This run uses the IHP SG13G2 PDK with a modified .lib file. The gates' delay, capacitance and power values were changed, so the results differ from those of the original IHP SG13G2. The other PDK files (.lef, .gds, wire RC) are unchanged.

## src/rtl/mips_pkg.sv

```systemverilog
// Shared MIPS front-end definitions: PC source encodings, opcode/func constants,
// fetch FSM states and reset/bubble defaults.
package mips_pkg;

  localparam logic [1:0] PCSRC_SEQ = 2'd0;
  localparam logic [1:0] PCSRC_BR  = 2'd1;
  localparam logic [1:0] PCSRC_JMP = 2'd2;

  localparam logic [5:0] OP_RTYPE = 6'h00;
  localparam logic [5:0] OP_J     = 6'h02;
  localparam logic [5:0] OP_JAL   = 6'h03;
  localparam logic [5:0] OP_BEQ   = 6'h04;
  localparam logic [5:0] OP_BNE   = 6'h05;
  localparam logic [5:0] OP_ADDI  = 6'h08;
  localparam logic [5:0] OP_LW    = 6'h23;
  localparam logic [5:0] OP_SW    = 6'h2B;

  localparam logic [5:0] FN_SLL = 6'h00;
  localparam logic [5:0] FN_JR  = 6'h08;
  localparam logic [5:0] FN_ADD = 6'h20;
  localparam logic [5:0] FN_SUB = 6'h22;
  localparam logic [5:0] FN_AND = 6'h24;
  localparam logic [5:0] FN_OR  = 6'h25;
  localparam logic [5:0] FN_SLT = 6'h2A;

  localparam logic [31:0] DEF_RESET_PC  = 32'h0000_0000;
  localparam logic [31:0] DEF_NOP_INSTR = 32'h0000_0000;

  typedef enum logic [1:0] {
    ST_IDLE = 2'd0,
    ST_REQ  = 2'd1,
    ST_BUF  = 2'd2
  } fetch_state_t;

  // J-type target: upper nibble of the delay-slot PC, 26-bit word index.
  function automatic logic [31:0] jump_target(input logic [31:0] pc_plus4,
                                              input logic [25:0] jaddr);
    return {pc_plus4[31:28], jaddr, 2'b00};
  endfunction

endpackage

```

## src/rtl/if_id_reg.sv

```systemverilog
// IF/ID pipeline register: load a fetched word, insert a bubble, or hold.
// One-cycle latency; hold is the default when neither load nor bubble is asserted.
module if_id_reg #(
  parameter logic [31:0] NOP_INSTR = 32'h0000_0000
) (
  input  logic        clk,
  input  logic        rst,
  input  logic        load_i,
  input  logic        bubble_i,
  input  logic [31:0] instr_i,
  input  logic [31:0] pc_plus4_i,
  output logic [31:0] instr_o,
  output logic [31:0] pc_plus4_o,
  output logic        nop_o
);

  logic [31:0] instr_q, instr_d;
  logic [31:0] pc_plus4_q, pc_plus4_d;
  logic        nop_q, nop_d;

  // A bubble leaves pcPlus4 untouched so a jump in ID keeps a sane upper nibble.
  always_comb begin
    instr_d    = instr_q;
    pc_plus4_d = pc_plus4_q;
    nop_d      = nop_q;
    if (bubble_i) begin
      instr_d = NOP_INSTR;
      nop_d   = 1'b1;
    end else if (load_i) begin
      instr_d    = instr_i;
      pc_plus4_d = pc_plus4_i;
      nop_d      = 1'b0;
    end
  end

  always_ff @(posedge clk) begin
    if (!rst) begin
      instr_q    <= NOP_INSTR;
      pc_plus4_q <= 32'h0000_0000;
      nop_q      <= 1'b1;
    end else begin
      instr_q    <= instr_d;
      pc_plus4_q <= pc_plus4_d;
      nop_q      <= nop_d;
    end
  end

  assign instr_o    = instr_q;
  assign pc_plus4_o = pc_plus4_q;
  assign nop_o      = nop_q;

endmodule

```

## src/rtl/fetch_stage.sv

```systemverilog
// Instruction fetch: PC, memory request FSM, stall buffer and deferred redirect.
// One word per cycle with zero-wait memory; stall freezes PC and IF/ID, buffering a returned word.
module fetch_stage
  import mips_pkg::*;
#(
  parameter logic [31:0] RESET_PC  = DEF_RESET_PC,
  parameter logic [31:0] NOP_INSTR = DEF_NOP_INSTR
) (
  input  logic        clk,
  input  logic        rst,
  input  logic [1:0]  PCsrc,
  input  logic [31:0] branchTarget,
  input  logic [25:0] jumpAddr,
  input  logic        stall,
  output logic        imemReq,
  output logic [31:0] imemAddr,
  input  logic        imemReady,
  input  logic [31:0] imemData,
  output logic [31:0] instr,
  output logic [31:0] pcPlus4,
  output logic [5:0]  opcode,
  output logic [5:0]  func,
  output logic        nopOut
);

  fetch_state_t state_q, state_d;
  logic [31:0]  pc_q, pc_d;
  logic [31:0]  buf_q, buf_d;
  logic         pend_vld_q, pend_vld_d;
  logic [31:0]  pend_tgt_q, pend_tgt_d;

  logic        redir;
  logic [31:0] redir_tgt;
  logic [31:0] pc_inc;
  logic        ifid_load, ifid_bubble;
  logic [31:0] ifid_instr;

  assign redir     = !stall && (PCsrc == PCSRC_BR || PCsrc == PCSRC_JMP);
  assign redir_tgt = (PCsrc == PCSRC_BR) ? branchTarget : jump_target(pcPlus4, jumpAddr);
  assign pc_inc    = pc_q + 32'd4;

  always_comb begin
    state_d     = state_q;
    pc_d        = pc_q;
    buf_d       = buf_q;
    pend_vld_d  = pend_vld_q;
    pend_tgt_d  = pend_tgt_q;
    ifid_load   = 1'b0;
    ifid_bubble = 1'b0;
    unique case (state_q)
      ST_IDLE: state_d = ST_REQ;
      ST_REQ: begin
        if (stall) begin
          // A word fetched for a pending redirect is junk: drop it and re-request.
          if (imemReady && !pend_vld_q) begin
            buf_d   = imemData;
            state_d = ST_BUF;
          end
        end else if (imemReady) begin
          ifid_bubble = redir || pend_vld_q;
          ifid_load   = !(redir || pend_vld_q);
          pend_vld_d  = 1'b0;
          if (redir)           pc_d = redir_tgt;
          else if (pend_vld_q) pc_d = pend_tgt_q;
          else                 pc_d = pc_inc;
        end else begin
          ifid_bubble = 1'b1;
          if (redir) begin
            pend_vld_d = 1'b1;
            pend_tgt_d = redir_tgt;
          end
        end
      end
      ST_BUF: begin
        if (!stall) begin
          state_d     = ST_REQ;
          ifid_bubble = redir;
          ifid_load   = !redir;
          pc_d        = redir ? redir_tgt : pc_inc;
        end
      end
      default: state_d = ST_IDLE;
    endcase
  end

  always_ff @(posedge clk) begin
    if (!rst) begin
      state_q    <= ST_IDLE;
      pc_q       <= RESET_PC;
      buf_q      <= 32'h0000_0000;
      pend_vld_q <= 1'b0;
      pend_tgt_q <= 32'h0000_0000;
    end else begin
      state_q    <= state_d;
      pc_q       <= pc_d;
      buf_q      <= buf_d;
      pend_vld_q <= pend_vld_d;
      pend_tgt_q <= pend_tgt_d;
    end
  end

  assign ifid_instr = (state_q == ST_BUF) ? buf_q : imemData;

  if_id_reg #(
    .NOP_INSTR(NOP_INSTR)
  ) u_if_id (
    .clk       (clk),
    .rst       (rst),
    .load_i    (ifid_load),
    .bubble_i  (ifid_bubble),
    .instr_i   (ifid_instr),
    .pc_plus4_i(pc_inc),
    .instr_o   (instr),
    .pc_plus4_o(pcPlus4),
    .nop_o     (nopOut)
  );

  assign imemReq  = (state_q == ST_REQ);
  assign imemAddr = pc_q;
  assign opcode   = instr[31:26];
  assign func     = instr[5:0];

endmodule

```

## config.mk

```make
export PLATFORM = ihp-sg13g2
export DESIGN_NAME = fetch_stage
export DESIGN_NICKNAME = d
export VERILOG_FILES = /design/src/rtl/mips_pkg.sv /design/src/rtl/if_id_reg.sv /design/src/rtl/fetch_stage.sv
export SDC_FILE = /design/constraint.sdc
export NUM_CORES = 1
export LEC_CHECK = 0
export BUFFER_PORTS_ARGS = -buffer_cell sg13g2_buf_1
export CORE_UTILIZATION = 51
export CTS_CLUSTER_SIZE = 4
export DETAILED_ROUTE_END_ITERATION = 12
export GPL_ROUTABILITY_DRIVEN = 0
export GPL_TIMING_DRIVEN = 0
export HOLD_SLACK_MARGIN = 0.1
export LIB_FILES = /design/modified/sg13g2_stdcell_typ_1p20V_25C.lib
export PLACE_DENSITY = 0.9
export SLEW_MARGIN = 20
export SYNTH_ARGS = -nofsm -noshare
export SYNTH_HDL_FRONTEND = slang
export SYNTH_SLANG_ARGS = --single-unit
```

## constraint.sdc

```tcl
create_clock -name clk -period 0.85 [get_ports clk]
set_input_delay 0.17 -clock clk [delete_from_list [all_inputs] [get_ports clk]]
set_output_delay 0.17 -clock clk [all_outputs]
set_load 0.01 [all_outputs]
```

## ihp-sg13g2_excerpts/config.mk

```make
# Some lines of ihp-sg13g2/config.mk
# A value set with ?= is a default, which the design's own settings replace.
export DONT_USE_CELLS += \
sg13g2_lgcp_1 \
sg13g2_sighold \
sg13g2_slgcp_1 \
sg13g2_dfrbp_2
export IO_PLACER_V ?= Metal2
export IO_PLACER_H ?= Metal3
export CORE_MARGIN ?= 17.5
export PLACE_DENSITY ?= 0.65
export MIN_ROUTING_LAYER    ?= Metal2
export MAX_ROUTING_LAYER    ?= Metal5
```

## ihp-sg13g2_excerpts/tech.lef

```lef
# Some lines of ihp-sg13g2/lef/sg13g2_tech.lef
LAYER Metal1
  TYPE ROUTING ;
  DIRECTION HORIZONTAL ;
  PITCH 0.42 ;
  WIDTH 0.16 ;
END Metal1
LAYER Metal2
  TYPE ROUTING ;
  DIRECTION VERTICAL ;
  PITCH 0.48 ;
  WIDTH 0.20 ;
END Metal2
LAYER Metal3
  TYPE ROUTING ;
  DIRECTION HORIZONTAL ;
  PITCH 0.42 ;
  WIDTH 0.20 ;
END Metal3
LAYER Metal4
  TYPE ROUTING ;
  DIRECTION VERTICAL ;
  PITCH 0.48 ;
  WIDTH 0.20 ;
END Metal4
LAYER Metal5
  TYPE ROUTING ;
  DIRECTION HORIZONTAL ;
  PITCH 0.42 ;
  WIDTH 0.20 ;
END Metal5
# Some lines of ihp-sg13g2/lef/sg13g2_stdcell.lef
SITE CoreSite
  CLASS CORE ;
  SIZE 0.48 BY 3.78 ;
END CoreSite
```

## ihp-sg13g2_excerpts/setRC.tcl

```tcl
# Some lines of ihp-sg13g2/setRC.tcl
# kohm/um and pF/um, for estimates until the routed wires are extracted.
set_layer_rc -layer Metal2 -resistance 2.53519E-03 -capacitance 1.69121E-04
set_layer_rc -layer Metal3 -resistance 1.54329E-03 -capacitance 1.82832E-04
set_layer_rc -layer Metal4 -resistance 6.31424E-04 -capacitance 1.66454E-04
set_layer_rc -layer Metal5 -resistance 6.84051E-04 -capacitance 8.57431E-05
set_wire_rc -signal -resistance 2.07259E-03 -capacitance 1.73072E-04
set_wire_rc -clock -resistance 2.48603E-03 -capacitance 1.44812E-04
```

## ihp-sg13g2_excerpts/modified/cells.lib

```liberty
/* modified .lib (not the original values) */
/* Excerpt of the modified library that the flow read. Cells: for some kinds of gate, the type with
   the most instances after synthesis of run 1. It also covers part of the worst setup path after
   synthesis of run 1. Delay tables are given for some arcs of that path, cut to the rows and
   columns near its slews and loads. Where several tables fit an arc's edges, the slowest sets its
   delay; tables that set no delay on this path are left out. Further tables are examples, with
   their first few index points only. Other cells, attributes and tables are omitted. */
/* /design/modified/sg13g2_stdcell_typ_1p20V_25C.lib (modified) */
library (sg13g2_stdcell_typ_1p20V_25C) {
  delay_model : table_lookup;
  capacitive_load_unit (1,pf);
  leakage_power_unit : "1pW";
  time_unit : "1ns";
  voltage_unit : "1V";
  nom_voltage : 1.2;
  power_lut_template (POWER_7x7ds1) {
    variable_1 : input_transition_time;
    variable_2 : total_output_net_capacitance;
  }
  lu_table_template (TIMING_DELAY_7x7ds1) {
    variable_1 : input_net_transition;
    variable_2 : total_output_net_capacitance;
  }
  power_lut_template (passive_POWER_7x1ds1) {
    variable_1 : input_transition_time;
  }
  cell (sg13g2_a21oi_1) {
    area : 9.072;
    cell_leakage_power : 214.072;
    pin (Y) {
      direction : "output";
      function : "!((A1*A2)+B1)";
      timing () {
        related_pin : "A1";
        timing_sense : negative_unate;
        timing_type : combinational;
        cell_rise (TIMING_DELAY_7x7ds1) {
          index_1 ("0.0186, 0.0966");
          index_2 ("0.001, 0.0234, 0.039");
          values ( \
            "0.03659, 0.139388, 0.209614", \
            "0.0566653, 0.164706, 0.235263" \
          );
        }
      }
    }
    pin (A1) {
      direction : "input";
      capacitance : 0.00352629;
    }
    pin (A2) {
      direction : "input";
      capacitance : 0.0035679;
    }
    pin (B1) {
      direction : "input";
      capacitance : 0.0033676;
    }
  }
  cell (sg13g2_and2_1) {
    area : 9.072;
    cell_leakage_power : 184.397;
    pin (X) {
      direction : "output";
      function : "(A*B)";
      timing () {
        related_pin : "A";
        timing_sense : positive_unate;
        timing_type : combinational;
        cell_rise (TIMING_DELAY_7x7ds1) {
          index_1 ("0.0186, 0.0966, 0.174");
          index_2 ("0.001, 0.0234");
          values ( \
            "0.0377896, 0.0769967", \
            "0.0561377, 0.0958996", \
            "0.0681783, 0.108411" \
          );
        }
      }
    }
    pin (A) {
      direction : "input";
      capacitance : 0.00223745;
    }
    pin (B) {
      direction : "input";
      capacitance : 0.00223179;
    }
  }
  cell (sg13g2_buf_1) {
    area : 7.2576;
    cell_leakage_power : 172.095;
    pin (X) {
      direction : "output";
      function : "A";
    }
    pin (A) {
      direction : "input";
      capacitance : 0.0026708;
    }
  }
  cell (sg13g2_buf_2) {
    area : 9.072;
    pin (X) {
      direction : "output";
      function : "A";
      timing () {
        related_pin : "A";
        timing_sense : positive_unate;
        timing_type : combinational;
        cell_rise (TIMING_DELAY_7x7ds1) {
          index_1 ("0.0186, 0.0966");
          index_2 ("0.001, 0.0468, 0.078");
          values ( \
            "0.035323, 0.0795073, 0.107079", \
            "0.0589103, 0.103775, 0.131317" \
          );
        }
      }
    }
    pin (A) {
      direction : "input";
      capacitance : 0.00309073;
    }
  }
  cell (sg13g2_dfrbpq_1) {
    area : 48.9888;
    cell_leakage_power : 597.304;
    pin (Q) {
      direction : "output";
      function : "IQ";
      timing () {
        related_pin : "CLK";
        timing_sense : non_unate;
        timing_type : rising_edge;
        cell_rise (TIMING_DELAY_7x7ds1) {
          index_1 ("0.0186, 0.0966, 0.174");
          index_2 ("0.0234, 0.039");
          values ( \
            "0.210478, 0.251628", \
            "0.246717, 0.287977", \
            "0.270987, 0.312237" \
          );
        }
      }
    }
    pin (CLK) {
      direction : "input";
      capacitance : 0.0025758;
      internal_power () {
        rise_power (passive_POWER_7x1ds1) {
          index_1 ("0.0186, 0.0966");
          values ( \
            "0.0102735, 0.00991427" \
          );
        }
      }
    }
    pin (D) {
      direction : "input";
      capacitance : 0.00132025;
    }
    pin (RESET_B) {
      direction : "input";
      capacitance : 0.00473059;
    }
    ff (IQ,IQN) {
      clear : "RESET_B'";
      clocked_on : "CLK";
      next_state : "D";
    }
  }
  cell (sg13g2_inv_1) {
    area : 5.4432;
    cell_leakage_power : 134.827;
    pin (Y) {
      direction : "output";
      function : "!(A)";
      timing () {
        related_pin : "A";
        timing_sense : negative_unate;
        timing_type : combinational;
        cell_rise (TIMING_DELAY_7x7ds1) {
          index_1 ("0.0186, 0.0966");
          index_2 ("0.001, 0.0234, 0.039");
          values ( \
            "0.0162461, 0.0670686, 0.101228", \
            "0.0314684, 0.100629, 0.13615" \
          );
        }
      }
    }
    pin (A) {
      direction : "input";
      capacitance : 0.0028101;
    }
  }
  cell (sg13g2_mux2_1) {
    area : 18.144;
    cell_leakage_power : 578.897;
    pin (X) {
      direction : "output";
      function : "(!S*A0)+(S*A1)";
      timing () {
        related_pin : "S";
        timing_sense : positive_unate;
        timing_type : combinational;
        when : "(!A0 * A1)";
        cell_fall (TIMING_DELAY_7x7ds1) {
          index_1 ("0.0186, 0.0966");
          index_2 ("0.001, 0.0234, 0.039");
          values ( \
            "0.0844202, 0.1358, 0.163945", \
            "0.108202, 0.15976, 0.188194" \
          );
        }
      }
      internal_power () {
        related_pin : "S";
        rise_power (POWER_7x7ds1) {
          index_1 ("0.0186, 0.0966");
          index_2 ("0.001, 0.0234, 0.039");
          values ( \
            "0.0114367, 0.0119163, 0.0119509", \
            "0.0113216, 0.0117769, 0.0118505" \
          );
        }
      }
    }
    pin (A0) {
      direction : "input";
      capacitance : 0.00239127;
    }
    pin (A1) {
      direction : "input";
      capacitance : 0.00248076;
    }
    pin (S) {
      direction : "input";
      capacitance : 0.00434327;
    }
  }
  cell (sg13g2_nand2_1) {
    area : 7.2576;
    cell_leakage_power : 112.119;
    pin (Y) {
      direction : "output";
      function : "!(A*B)";
    }
    pin (A) {
      direction : "input";
      capacitance : 0.0031168;
    }
    pin (B) {
      direction : "input";
      capacitance : 0.00321637;
    }
  }
  cell (sg13g2_nand4_1) {
    area : 10.8864;
    pin (Y) {
      direction : "output";
      function : "!(A*B*C*D)";
      timing () {
        related_pin : "C";
        timing_sense : negative_unate;
        timing_type : combinational;
        cell_fall (TIMING_DELAY_7x7ds1) {
          index_1 ("0.0186, 0.0966, 0.174");
          index_2 ("0.001, 0.0234, 0.039");
          values ( \
            "0.0490976, 0.159411, 0.235365", \
            "0.0650008, 0.178003, 0.254216", \
            "0.0761131, 0.194165, 0.270809" \
          );
        }
      }
    }
    pin (A) {
      direction : "input";
      capacitance : 0.00310071;
    }
    pin (B) {
      direction : "input";
      capacitance : 0.00325117;
    }
    pin (C) {
      direction : "input";
      capacitance : 0.0032714;
    }
    pin (D) {
      direction : "input";
      capacitance : 0.00323929;
    }
  }
  cell (sg13g2_nor2_1) {
    area : 7.2576;
    cell_leakage_power : 111.117;
    pin (Y) {
      direction : "output";
      function : "!(A+B)";
      internal_power () {
        related_pin : "B";
        rise_power (POWER_7x7ds1) {
          index_1 ("0.0186, 0.0966, 0.174");
          index_2 ("0.001, 0.0234");
          values ( \
            "0.00208262, 0.00247215", \
            "0.00200484, 0.002236", \
            "0.00214851, 0.00221537" \
          );
        }
      }
    }
    pin (A) {
      direction : "input";
      capacitance : 0.00288865;
    }
    pin (B) {
      direction : "input";
      capacitance : 0.00277311;
    }
  }
  cell (sg13g2_nor4_2) {
    area : 21.7728;
    pin (Y) {
      direction : "output";
      function : "!(A+B+C+D)";
      timing () {
        related_pin : "A";
        timing_sense : negative_unate;
        timing_type : combinational;
        cell_rise (TIMING_DELAY_7x7ds1) {
          index_1 ("0.0186, 0.0966, 0.174, 0.3294");
          index_2 ("0.001, 0.0468");
          values ( \
            "0.082291, 0.285724", \
            "0.101128, 0.304969", \
            "0.113452, 0.319424", \
            "0.130193, 0.344821" \
          );
        }
      }
    }
    pin (A) {
      direction : "input";
      capacitance : 0.00547094;
    }
    pin (B) {
      direction : "input";
      capacitance : 0.0054313;
    }
    pin (C) {
      direction : "input";
      capacitance : 0.00538846;
    }
    pin (D) {
      direction : "input";
      capacitance : 0.00525727;
    }
  }
  cell (sg13g2_o21ai_1) {
    area : 9.072;
    cell_leakage_power : 239.35;
    pin (Y) {
      direction : "output";
      function : "!((A1+A2)*B1)";
      timing () {
        related_pin : "A1";
        timing_sense : negative_unate;
        timing_type : combinational;
        cell_rise (TIMING_DELAY_7x7ds1) {
          index_1 ("0.0186, 0.0966, 0.174");
          index_2 ("0.001, 0.0234, 0.039");
          values ( \
            "0.0675099, 0.225863, 0.334294", \
            "0.0963018, 0.258592, 0.367309", \
            "0.115023, 0.286603, 0.395717" \
          );
        }
      }
    }
    pin (A1) {
      direction : "input";
      capacitance : 0.00384357;
    }
    pin (A2) {
      direction : "input";
      capacitance : 0.00380828;
    }
    pin (B1) {
      direction : "input";
      capacitance : 0.00365898;
    }
  }
  cell (sg13g2_or3_1) {
    area : 12.7008;
    pin (X) {
      direction : "output";
      function : "(A+B+C)";
      timing () {
        related_pin : "B";
        timing_sense : positive_unate;
        timing_type : combinational;
        cell_fall (TIMING_DELAY_7x7ds1) {
          index_1 ("0.0186, 0.0966");
          index_2 ("0.001, 0.0234");
          values ( \
            "0.0691778, 0.109671", \
            "0.0843869, 0.125025" \
          );
        }
      }
    }
    pin (A) {
      direction : "input";
      capacitance : 0.00238669;
    }
    pin (B) {
      direction : "input";
      capacitance : 0.00232542;
    }
    pin (C) {
      direction : "input";
      capacitance : 0.00221083;
    }
  }
  cell (sg13g2_or4_1) {
    area : 14.5152;
    cell_leakage_power : 255.665;
    pin (X) {
      direction : "output";
      function : "(A+B+C+D)";
    }
    pin (A) {
      direction : "input";
      capacitance : 0.00238082;
    }
    pin (B) {
      direction : "input";
      capacitance : 0.00229738;
    }
    pin (C) {
      direction : "input";
      capacitance : 0.00226724;
    }
    pin (D) {
      direction : "input";
      capacitance : 0.00219171;
    }
  }
  cell (sg13g2_tiehi) {
    area : 7.2576;
    cell_leakage_power : 65.6147;
    pin (L_HI) {
      direction : "output";
      function : "1";
    }
  }
  cell (sg13g2_xnor2_1) {
    area : 14.5152;
    cell_leakage_power : 368.11;
    pin (Y) {
      direction : "output";
      function : "!(A^B)";
      timing () {
        related_pin : "A";
        timing_sense : non_unate;
        timing_type : combinational;
        cell_rise (TIMING_DELAY_7x7ds1) {
          index_1 ("0.0186, 0.0966");
          index_2 ("0.001, 0.0234, 0.039");
          values ( \
            "0.0380773, 0.13049, 0.193443", \
            "0.0573565, 0.153008, 0.216215" \
          );
        }
      }
    }
    pin (A) {
      direction : "input";
      capacitance : 0.00624019;
    }
    pin (B) {
      direction : "input";
      capacitance : 0.00564802;
    }
  }
}
```

The following results are with the modified .lib, not the original.
* The excerpt's cells in the synthesized netlist of run 1
** Instances and area
- dfrbpq_1 :: count 164, area 8034.2 µm²
- nor2_1 :: count 127, area 921.7 µm²
- o21ai_1 :: count 90, area 816.5 µm²
- a21oi_1 :: count 88, area 798.3 µm²
- buf_1 :: count 80, area 580.6 µm²
- nand2_1 :: count 73, area 529.8 µm²
- mux2_1 :: count 69, area 1251.9 µm²
- buf_2 :: count 33, area 299.4 µm²
- inv_1 :: count 27, area 147.0 µm²
- nand4_1 :: count 24, area 261.3 µm²
- xnor2_1 :: count 18, area 261.3 µm²
- and2_1 :: count 16, area 145.2 µm²
- nor4_2 :: count 3, area 65.3 µm²
- or4_1 :: count 3, area 43.5 µm²
- or3_1 :: count 1, area 12.7 µm²
- tiehi :: count 1, area 7.3 µm²
- types not in the excerpt (16) :: count 248, area 2600.0 µm²
- all cells :: count 1065, area 16775.9 µm²

* Slew, load and delay along the worst setup path after synthesis of run 1
Ideal clock, no wire load.
** Launch
- Kind :: flip-flop to flip-flop
- Launch clock arrival :: 0.0000 ns
** Arcs
- dfrbpq_1 :: pins CLK to Q, edges rise to rise, slew at the input 0.0000 ns, fanout 7, output load 0.0330 pF, arc delay 0.2272 ns, arrival at the output 0.2272 ns
- nand4_1 :: pins A to Y, edges rise to fall, slew at the input 0.1346 ns, fanout 5, output load 0.0191 pF, arc delay 0.1542 ns, arrival at the output 0.3815 ns
- nor4_2 :: pins A to Y, edges fall to rise, slew at the input 0.1529 ns, fanout 1, output load 0.0031 pF, arc delay 0.1197 ns, arrival at the output 0.5012 ns
- buf_2 :: pins A to X, edges rise to rise, slew at the input 0.0699 ns, fanout 10, output load 0.0306 pF, arc delay 0.0797 ns, arrival at the output 0.5808 ns
- nand4_1 :: pins C to Y, edges rise to fall, slew at the input 0.0463 ns, fanout 3, output load 0.0095 pF, arc delay 0.0970 ns, arrival at the output 0.6778 ns
- mux2_1 :: pins S to X, edges fall to fall, slew at the input 0.0925 ns, fanout 1, output load 0.0023 pF, arc delay 0.1099 ns, arrival at the output 0.7878 ns
- or3_1 :: pins B to X, edges fall to fall, slew at the input 0.0261 ns, fanout 1, output load 0.0013 pF, arc delay 0.0712 ns, arrival at the output 0.8590 ns
** At the end point
- Arrival time :: 0.8590 ns
- Data required time :: 0.7396 ns
- Setup slack :: -0.1194 ns

The following results are with the modified .lib, not the original.
==> results.tsv, run 1 <==
metric	value	unit
drt-pass1-iter-count	5	
die_h	216	um
syn_avg_cell_area	15.8	sq um
clk_latency	0.25	ns
setup_slack	-0.365	ns
core-area	32100	sq um
drive_gt1_share	33.5	%
via_count	14000	
power_density	768	nW/um^2
syn_area	16800	sq um
slew_headroom	89.6	%
clockRootBuffer	buf_8	
setup-violations-final	165	
hold_violations	0	
dp_hpwl	36900	um
drc	0	
nets	1881	
htree_levels	5	
fin_crit_sh	143	%
regArea	8070	sq um
outcome	complete, but fails checks	
io_buffers	202	
gr-usage-all-layers	20.0	%
numCtsBuffers	49	
p_int	16.7	mW
avgRoutedWirePerCell	50.7	um
drv_slew	0	
cts_tree	done	
skew	0.0178	ns
holdPathEnd	state_q[1]	
clk_pin_slew_worst_paths	0.02	ns
required	0.95	ns
ff2ff_setup_slack	-0.36	ns
violations	fanout limit, setup timing	
ys_ff_latch	164	
die_area	46800	sq um
yosysSeqAreaShare	47.9	%
grt_pass1_wl	104000	um
placed_cells	1508	
grt_antenna_before_repair	0	
initial_core_util	52.2	%
p_leak	851	nW
crit_fanout	4	
holdPathStages	3	
crit_type	flop to flop	
tap_cells	0	
rsz0062_at_grt	yes	
r2r_end	imemAddr[26]	
ys.flop_type	dfrbpq_1	
fin_cells	1793	
die_w	216	um
clock_path_buffers	3	
fanout_violations	1	
grt-ovfl-total	0	
yosysWarningCount	1	
hold_start	stall	
start_kind	flop	
ant_nets	0	
pin_count	206	
worstSetupEndpointType	flop	
via_per_inst	7.80	
maxCapViolCount	0	
p_clk_share	37.1	%
syn_inst	1065	
wl	90900	um
hp-class	input pin to flop	
grt_pass1_vias	12200	
p_comb_share	16.9	%
fillers	588	
worst_ep_arrival_time	1.31	ns
tightestPinTransition	0.262	ns
area_delta_synth_final	75.3	%
yosysUniqueCellTypes	32	
regToRegStartpoint	imemAddr[2]	
worst_r2r_path_depth	8	
core.rowCount	47	
drtIter0Drc	2030	
final_core_util	91.5	%
cts_sinks	164	
switchingPower	5.89	mW
sw_frac_of_total	26.1	%
grt_max_degree	17	
p_seq_share	46.0	%
hold_ws	0.136	ns
finalCriticalPeriod	1.21	ns
fmax	823	MHz
vdd_drop_max	15.4	mV
antenna_cells	0	
multi_input_area	9090	sq um
==> layout make-up <==
| type | count | area share, % |
|---|---|---|
| tie cells | 164 | 4.05 |
| plain buffers | 100 | 6.73 |
| flip-flops and latches | 164 | 27.4 |
| multi-input cells | 756 | 30.9 |
| inverters | 27 | 0.549 |
| clock buffers | 59 | 5.36 |
| repair buffers | 523 | 24.9 |
==> metrics by stage <==
stage | cell area, sq um | worst slack (ns) | power [mW] | TNS [ns]
floorplan | 18100 | -0.0586 | 11.4 | -0.515
global placement | 19600 | -0.282 | 12.0 | -23.40
detailed placement | 20100 | -0.564 | 12.1 | -62.80
CTS | 26600 | -0.135 | 20.6 | -8.65
global route | 29400 | -0.385 | 22.8 | -32.48
finish | 29400 | -0.365 | 22.6 | -28.58
==> how the worst max path moves through the flow <==
| stage | startpoint | endpoint | slack [ns] | cells after the start |
|---|---|---|---|---|
| after floorplan | imemAddr[2] | imemAddr[30] | -0.06 | 8 |
| after global placement | PCsrc[1] | imemAddr[22] | -0.28 | 6 |
| after detailed placement | PCsrc[1] | u_if_id.pc_plus4_o[27] | -0.56 | 13 |
| after CTS | imemAddr[2] | imemAddr[23] | -0.14 | 9 |
| after global routing | state_q[0] | u_if_id.pc_plus4_o[25] | -0.38 | 11 |
| final | imemAddr[2] | imemAddr[26] | -0.36 | 8 |
==> power by group through the flow <==
| stage | clock network [mW] | registers, mW | logic, mW |
|---|---|---|---|
| global placement | 0 | 10.3 | 1.63 |
| global route | 8.52 | 10.4 | 3.87 |
| detailed placement | 0 | 10.3 | 1.78 |
| finish | 8.38 | 10.4 | 3.82 |
| CTS | 7.63 | 10.3 | 2.69 |
| floorplan | 0 | 10.3 | 1.06 |
==> kinds of logic after synthesis <==
group,after synthesis,synth area share (%)
simple gates,450,23.4
compound gates,211,12.3
flops,164,47.9
buf+inv,144,6.63
mux,69,7.46
xor+xnor,26,2.25
other cells,1,0.0433
==> what timing repair did <==
| item | in CTS | in global routing |
|---|---|---|
| hold buffers | 36 | 0 |
| pin swaps | 126 | 173 |
| setup buffers | 136 | 85 |
| setup endpoints to repair | 161 | 164 |
| hold endpoints to repair | 36 | 0 |
| gates resized for setup | 459 | 297 |
==> layout by cell type (no fill, tap or decap), types with 3 or more instances in the layout <==
| master | netlist | layout |
|---|---|---|
| buf_16 | 0 | 96 |
| a21o_1 | 13 | 12 |
| and4_1 | 5 | 4 |
| nand3b_1 | 8 | 8 |
| nor3_1 | 85 | 11 |
| a21oi_1 | 88 | 35 |
| nand2b_1 | 18 | 13 |
| nor4_2 | 3 | 9 |
| nand2b_2 | 0 | 5 |
| nor2_2 | 0 | 83 |
| nand2_2 | 0 | 42 |
| nor2_1 | 127 | 44 |
| and2_2 | 0 | 5 |
| inv_1 | 27 | 25 |
| nand2_1 | 73 | 31 |
| dfrbpq_1 | 164 | 144 |
| buf_4 | 1 | 18 |
| buf_8 | 3 | 105 |
| dfrbpq_2 | 0 | 20 |
| nor2b_2 | 0 | 22 |
| a221oi_1 | 18 | 18 |
| xnor2_1 | 18 | 18 |
| nand3_1 | 37 | 37 |
| tiehi | 1 | 164 |
| xor2_1 | 8 | 8 |
| and2_1 | 16 | 11 |
| nand4_1 | 24 | 24 |
| nor3_2 | 0 | 74 |
| a21oi_2 | 0 | 53 |
| dlygate4sd3_1 | 0 | 36 |
| and3_1 | 8 | 8 |
| mux2_1 | 69 | 67 |
| o21ai_1 | 90 | 90 |
| or4_1 | 3 | 3 |
| nor4_1 | 9 | 3 |
| buf_1 | 80 | 367 |
| nor2b_1 | 29 | 7 |
| buf_2 | 33 | 60 |
==> sequential cells by signal, summed over array words and instances, names as in the netlist <==
| register | count |
|---|---|
| buf_q | 32 |
| imemAddr | 32 |
| pend_tgt_q | 32 |
| u_if_id.instr_o | 32 |
| u_if_id.pc_plus4_o | 32 |
| state_q | 2 |
| pend_vld_q | 1 |
| u_if_id.nop_o | 1 |
==> critical path, stage by stage, from the launching register on <==
cell and delay, ns:
dfrbpq_2 0.21, nand4_1 0.12, buf_2 0.09, buf_8 0.05
nor4_2 0.10, buf_2 0.08, nand4_1 0.11, xor2_1 0.12
a221oi_1 0.17
==> cell usage after synthesis, types with 3 or more instances <==
library cell	n	share of area (%)
nand2_1	73	3.2
and2_1	16	0.87
buf_1	80	3.5
or2_1	3	0.16
nor2b_1	29	1.6
and3_1	8	0.61
nand2b_1	18	0.97
dfrbpq_1	164	48
nand3_1	37	2.0
o21ai_1	90	4.9
nand3b_1	8	0.61
and4_1	5	0.43
buf_2	33	1.8
inv_1	27	0.88
a221oi_1	18	1.6
or4_1	3	0.26
xnor2_1	18	1.6
nor2_1	127	5.5
nor3_1	85	4.6
xor2_1	8	0.69
a21o_1	13	0.98
nand4_1	24	1.6
nor4_1	9	0.58
nor4_2	3	0.39
buf_8	3	0.42
a21oi_1	88	4.8
mux2_1	69	7.5
==> routing by layer <==
layer   routed length [um]  part of all wire (%)  vias up  global-route usage [%]
Metal4               21900                    24      270                    8.16
Metal3               33600                    37     2187                    26.7
Metal2               33700                    37     6455                    48.7
Metal1                   -                     -     5082                       -
Metal5                1670                   1.8        -                 0.00735
No activity file was read; power rests on OpenSTA's default activity.
==> run 2: changes to the inputs <==
--- a/config.mk
+++ b/config.mk
@@ -10,7 +10,6 @@
 export CTS_CLUSTER_SIZE = 4
 export DETAILED_ROUTE_END_ITERATION = 12
 export GPL_ROUTABILITY_DRIVEN = 0
-export GPL_TIMING_DRIVEN = 0
 export HOLD_SLACK_MARGIN = 0.1
 export LIB_FILES = /design/modified/sg13g2_stdcell_typ_1p20V_25C.lib
 export PLACE_DENSITY = 0.9
The following results are with the modified .lib, not the original.
==> run 2 against run 1 <==
Compared with the run above:
- the flow still finishes with violations (fanout limit, setup timing)
- clock power fell by 3.0%
- sequential share of layout area is 2.0 points higher
- count of clock-buffer cells in the layout shrank 2
- maximum frequency grew 0.84%
- die area unchanged
- via count is 4.7% lower
- largest power group unchanged
==> results.tsv, run 2 (synthesis results as in run 1) <==
metric	value	unit
rsz0062_at_grt	yes	
numCtsBuffers	49	
core.rowCount	47	
grt-ovfl-total	0	
most-common-layout-cells	367 x buf_1, 164 x tiehi, 143 x dfrbpq_1, 108 x buf_8, 90 x o21ai_1	
worst_r2r_path_depth	7	
initial_core_util	52.2	%
gr-usage-all-layers	16.6	%
pin_count	206	
grt_pass1_vias	11400	
maxCapViolCount	0	
setup_slack	-0.355	ns
wl_metal2	30900	um
final_area	27400	sq um
tightestPinTransition	0.251	ns
hold_violations	0	
outcome	complete, but fails checks	
place_area	21000	sq um
start_kind	flop	
final_common_cell	buf_1	
vdd_drop_max	26.0	mV
drtIter0Drc	2049	
finalCriticalPeriod	1.20	ns
r2r_end	imemAddr[26]	
regArea	8070	sq um
nets	1863	
holdPathStages	5	
via_per_inst	7.52	
violations	fanout limit, setup timing	
crit_slowest_cell	a221oi_1	
hold_ws	0.159	ns
ant_nets	0	
fanout_violations	1	
clk_pin_slew_worst_paths	0.02	ns
regToRegStartpoint	imemAddr[5]	
crit_type	flop to flop	
clock_path_buffers	3	
holdPathEnd	pend_tgt_q[25]	
power	21.7	mW
via_count	13300	
drt-pass1-iter-count	6	
cts_tree	done	
fin_crit_sh	142	%
htree_levels	5	
die_w	216	um
antenna_cells	0	
grt_pass1_wl	88800	um
drive_gt1_share	30.7	%
hold_start	jumpAddr[23]	
core-area	32100	sq um
grt_antenna_before_repair	0	
crit_fanout	5	
wl_metal4	17500	um
skew	0.0262	ns
cts_sinks	164	
clockRootBuffer	buf_8	
wl_metal3	28800	um
grt_max_degree	17	
hp-class	input pin to flop	
fmax	830	MHz
avgRoutedWirePerCell	44.1	um
drc	0	
crit_chain	nand4_1 -> buf_2 -> nor4_2 -> nand4_1 -> buf_2 -> xor2_1 -> a221oi_1	
multi_input_area	8910	sq um
worstSetupEndpointType	flop	
tns	-24.11	ns
io_buffers	205	
die_h	216	um
worst_ep_arrival_time	1.30	ns
dp_hpwl	33700	um
slew_headroom	90.0	%
required	0.95	ns
slowest_delay	0.20	ns
tap_cells	0	
drv_slew	0	
crit_family	simple AND/OR/NAND/NOR gates	
wl	78200	um
p_leak	889	nW
power_density	792	nW/um^2
ff2ff_setup_slack	-0.35	ns
crit_buf_inv	2	
setup-violations-final	165	
area_delta_synth_final	63.3	%
fillers	764	
die_area	46800	sq um
clk_latency	0.26	ns
-- run 2: changes by cell type in the layout (fill, tap and decap cells not counted), moves of 6 or more --
cell     before  now
nor2_2       83   66
nor3_2       74   68
nor2_1       44   61
a21oi_2      53   42
buf_2        60   83
a21oi_1      35   46
buf_16       96   50
nor3_1       11   17
-- run 2: power by group --
part           internal [mW]  total, mW  switching [mW]
clock network           4.84       8.13            3.29
logic                   1.38       3.26            1.88
registers               10.1       10.3           0.184
-- run 2: worst max-delay path by stage --
stage                       from  slack [ns]        endpoint  cells after the start
floorplan            imemAddr[2]       -0.06    imemAddr[30]                      8
global placement        PCsrc[1]       -0.10  pend_tgt_q[24]                     10
detailed placement      PCsrc[0]       -0.17  pend_tgt_q[26]                     10
CTS                 imemAddr[11]       -0.08    imemAddr[20]                      8
global route         imemAddr[5]       -0.37    imemAddr[26]                      7
finish               imemAddr[5]       -0.35    imemAddr[26]                      7
-- run 2: per-layer routing --
| metal | GRT usage, % | share of wire (%) | vias to the layer above |
|---|---|---|---|
| Metal5 | 0 | 1.4 | - |
| Metal4 | 4.65 | 22 | 202 |
| Metal3 | 22.7 | 37 | 1905 |
| Metal2 | 41.8 | 39 | 6172 |
| Metal1 | - | - | 5053 |
-- run 2: worst register-to-register path, delay by kind of cell (launching register included) --
kind	cells	stage delay [ns]
AND/OR/NAND/NOR	3	0.40
AO/OA/AOI/OAI	1	0.20
flip-flops	1	0.19
buffers and inverters	2	0.16
XOR/XNOR	1	0.10
-- run 2: through the flow --
| step | util, % | std cells | setup WS, ns |
|---|---|---|---|
| final | 85.2 | 1773 | -0.355 |
| after global routing | 85.2 | 1773 | -0.373 |
| after CTS | 75.9 | 1722 | -0.0821 |
| after detailed placement | 65.3 | 1578 | -0.173 |
| after global placement | 65.3 | 1578 | -0.104 |
| after floorplan | - | 1228 | -0.0586 |
-- run 2: final cells by class --
| cell class | instances | area share, % |
|---|---|---|
| multi-input combinational | 756 | 32.5 |
| sequential | 164 | 29.5 |
| timing repair buffer | 605 | 27.4 |
| clock buffer | 57 | 5.70 |
| tie | 164 | 4.34 |
| inverter | 27 | 0.556 |
-- run 2: repair_timing --
action / CTS / global route
setup buffers: 59 / 76
cloned: 0 / 0
setup endpoints to repair: 142 / 165
pin swaps: 95 / 188
endpoints found under the hold margin: 34 / 0
hold buffers: 34 / 0
resized for setup: 142 / 360
==> run 3: changes to the inputs <==
--- a/config.mk
+++ b/config.mk
@@ -12,7 +12,7 @@
 export GPL_ROUTABILITY_DRIVEN = 0
 export HOLD_SLACK_MARGIN = 0.1
 export LIB_FILES = /design/modified/sg13g2_stdcell_typ_1p20V_25C.lib
-export PLACE_DENSITY = 0.9
+export PLACE_DENSITY_LB_ADDON = 0.12
 export SLEW_MARGIN = 20
 export SYNTH_ARGS = -nofsm -noshare
 export SYNTH_HDL_FRONTEND = slang
The following results are with the modified .lib, not the original.
==> run 3 against run 2 <==
Compared with the run above:
- the flow still finishes with violations (fanout limit, setup timing)
- sequential share of layout area is 1.7 points higher
- final area shrank 5.7%
- non-clock buffer count decreased by 5
- power is 6.2% lower
- count of clock-buffer cells in the layout is the same
- via count decreased by 26%
- flip-flop and latch count did not move
- core utilization shrank 4.8 points
==> results.tsv, run 3 (synthesis results as in run 1) <==
metric	value	unit
wl_metal2	23200	um
p_int	16.1	mW
worstSetupEndpointType	flop	
p_leak	844	nW
drtIter0Drc	525	
die_area	46800	sq um
tightestPinTransition	0.200	ns
wl_metal3	20700	um
clk_pin_slew_worst_paths	0.02	ns
grt-ovfl-total	0	
power_density	787	nW/um^2
clock_path_buffers	3	
grt_max_degree	17	
skew	0.00484	ns
drc	0	
vdd_drop_max	20.6	mV
p_seq_share	50.5	%
final_common_cell	buf_1	
antenna_cells	0	
p_clk_share	37.0	%
die_w	216	um
dp_hpwl	32700	um
htree_levels	5	
numCtsBuffers	49	
finalCriticalPeriod	0.978	ns
crit_type	flop to flop	
nets	1858	
fmax	1020	MHz
cts_tree	done	
grt_pass1_wl	65700	um
top_layer_used	Metal5	
setup_slack	-0.128	ns
drv_slew	0	
ant_nets	0	
core-area	32100	sq um
avgRoutedWirePerCell	26.0	um
hp-class	input pin to flop	
area_delta_synth_final	54.1	%
setup-violations-final	95	
fin_crit_sh	115	%
power	20.4	mW
violations	fanout limit, setup timing	
fillers	1248	
cts_sinks	164	
io_buffers	205	
drt-pass1-iter-count	5	
switchingPower	4.21	mW
wl	45900	um
sw_frac_of_total	20.7	%
outcome	complete, but fails checks	
slew_headroom	92.0	%
tap_cells	0	
final_core_util	80.4	%
required	0.95	ns
grt_antenna_before_repair	0	
worst_ep_arrival_time	1.08	ns
hold_violations	0	
grt_pass1_vias	9945	
pin_count	206	
p_comb_share	12.5	%
drive_gt1_share	23.3	%
most-common-layout-cells	393 x buf_1, 164 x tiehi, 146 x dfrbpq_1, 92 x buf_2, 90 x o21ai_1	
initial_core_util	52.2	%
die_h	216	um
clk_latency	0.23	ns
wl_metal4	1970	um
start_kind	flop	
fanout_violations	1	
via_count	9869	
rsz0062_at_grt	yes	
core.rowCount	47	
maxCapViolCount	0	
gr-usage-all-layers	11.9	%
clockRootBuffer	buf_8	
crit_fanout	7	
via_per_inst	5.58	
-- run 3: power groups by stage --
stage	Clock [mW]	Sequential (mW)	Combinational, mW
2_1_floorplan	0	10.3	1.06
3_3_place_gp	0	10.3	1.89
5_1_grt	7.94	10.3	2.75
6_report	7.54	10.3	2.54
3_5_place_dp	0	10.3	1.92
4_1_cts	7.57	10.3	2.12
-- run 3: layout make-up --
type	count	area, sq um	area share (%)
multi-input cells	756	8450	32.7
flip-flops and latches	164	8070	31.2
repair buffers	600	6430	24.9
clock buffers	57	1560	6.04
tie cells	164	1190	4.60
inverters	27	152	0.590
-- run 3: worst max-delay path, stage by stage, from the launching register on --
cell,delay (ns)
dfrbpq_2,0.17
nand4_1,0.07
buf_4,0.06
nor4_2,0.10
buf_4,0.10
nand3_1,0.07
buf_4,0.06
a21o_1,0.09
a221oi_1,0.11
-- run 3: path summary, 6_finish.rpt --
check / start / endpoint / slack, ns / depth (start not counted)
setup / recovery: imemAddr[11] / imemAddr[25] / -0.13 / 8
hold / removal: rst / u_if_id.pc_plus4_o[28] / 0.14 / 3
setup reg to reg: imemAddr[11] / imemAddr[25] / -0.13 / 8
hold reg to reg: u_if_id.pc_plus4_o[0] / u_if_id.pc_plus4_o[0] / 0.26 / 2
-- run 3: per-layer routing --
layer   global-route usage [%]  vias up
Metal5                       0        -
Metal4                   0.205        2
Metal3                    20.4      311
Metal2                    27.6     4502
Metal1                       -     5054
-- run 3: metrics by stage --
step | cells | hold slack (ns) | setup WS, ns | area [sq um] | TNS, ns
4_1_cts | 1724 | 0.113 | -0.0820 | 24000 | -1.21
5_1_grt | 1768 | 0.122 | -0.180 | 25900 | -9.88
3_3_place_gp | 1596 | 0.248 | -0.126 | 21200 | -9.69
6_report | 1768 | 0.141 | -0.128 | 25900 | -6.38
3_5_place_dp | 1596 | 0.255 | -0.159 | 21200 | -11.58
2_1_floorplan | 1228 | 0.241 | -0.0586 | 18100 | -0.515
-- run 3: timing repair --
| action | in CTS | in global routing |
|---|---|---|
| endpoints found under the hold margin | 34 | 0 |
| hold buffers | 34 | 0 |
| cloned | 0 | 0 |
| setup buffers | 44 | 57 |
| setup endpoints to repair | 111 | 152 |
| gates resized for setup | 72 | 238 |
| pin swaps | 48 | 138 |
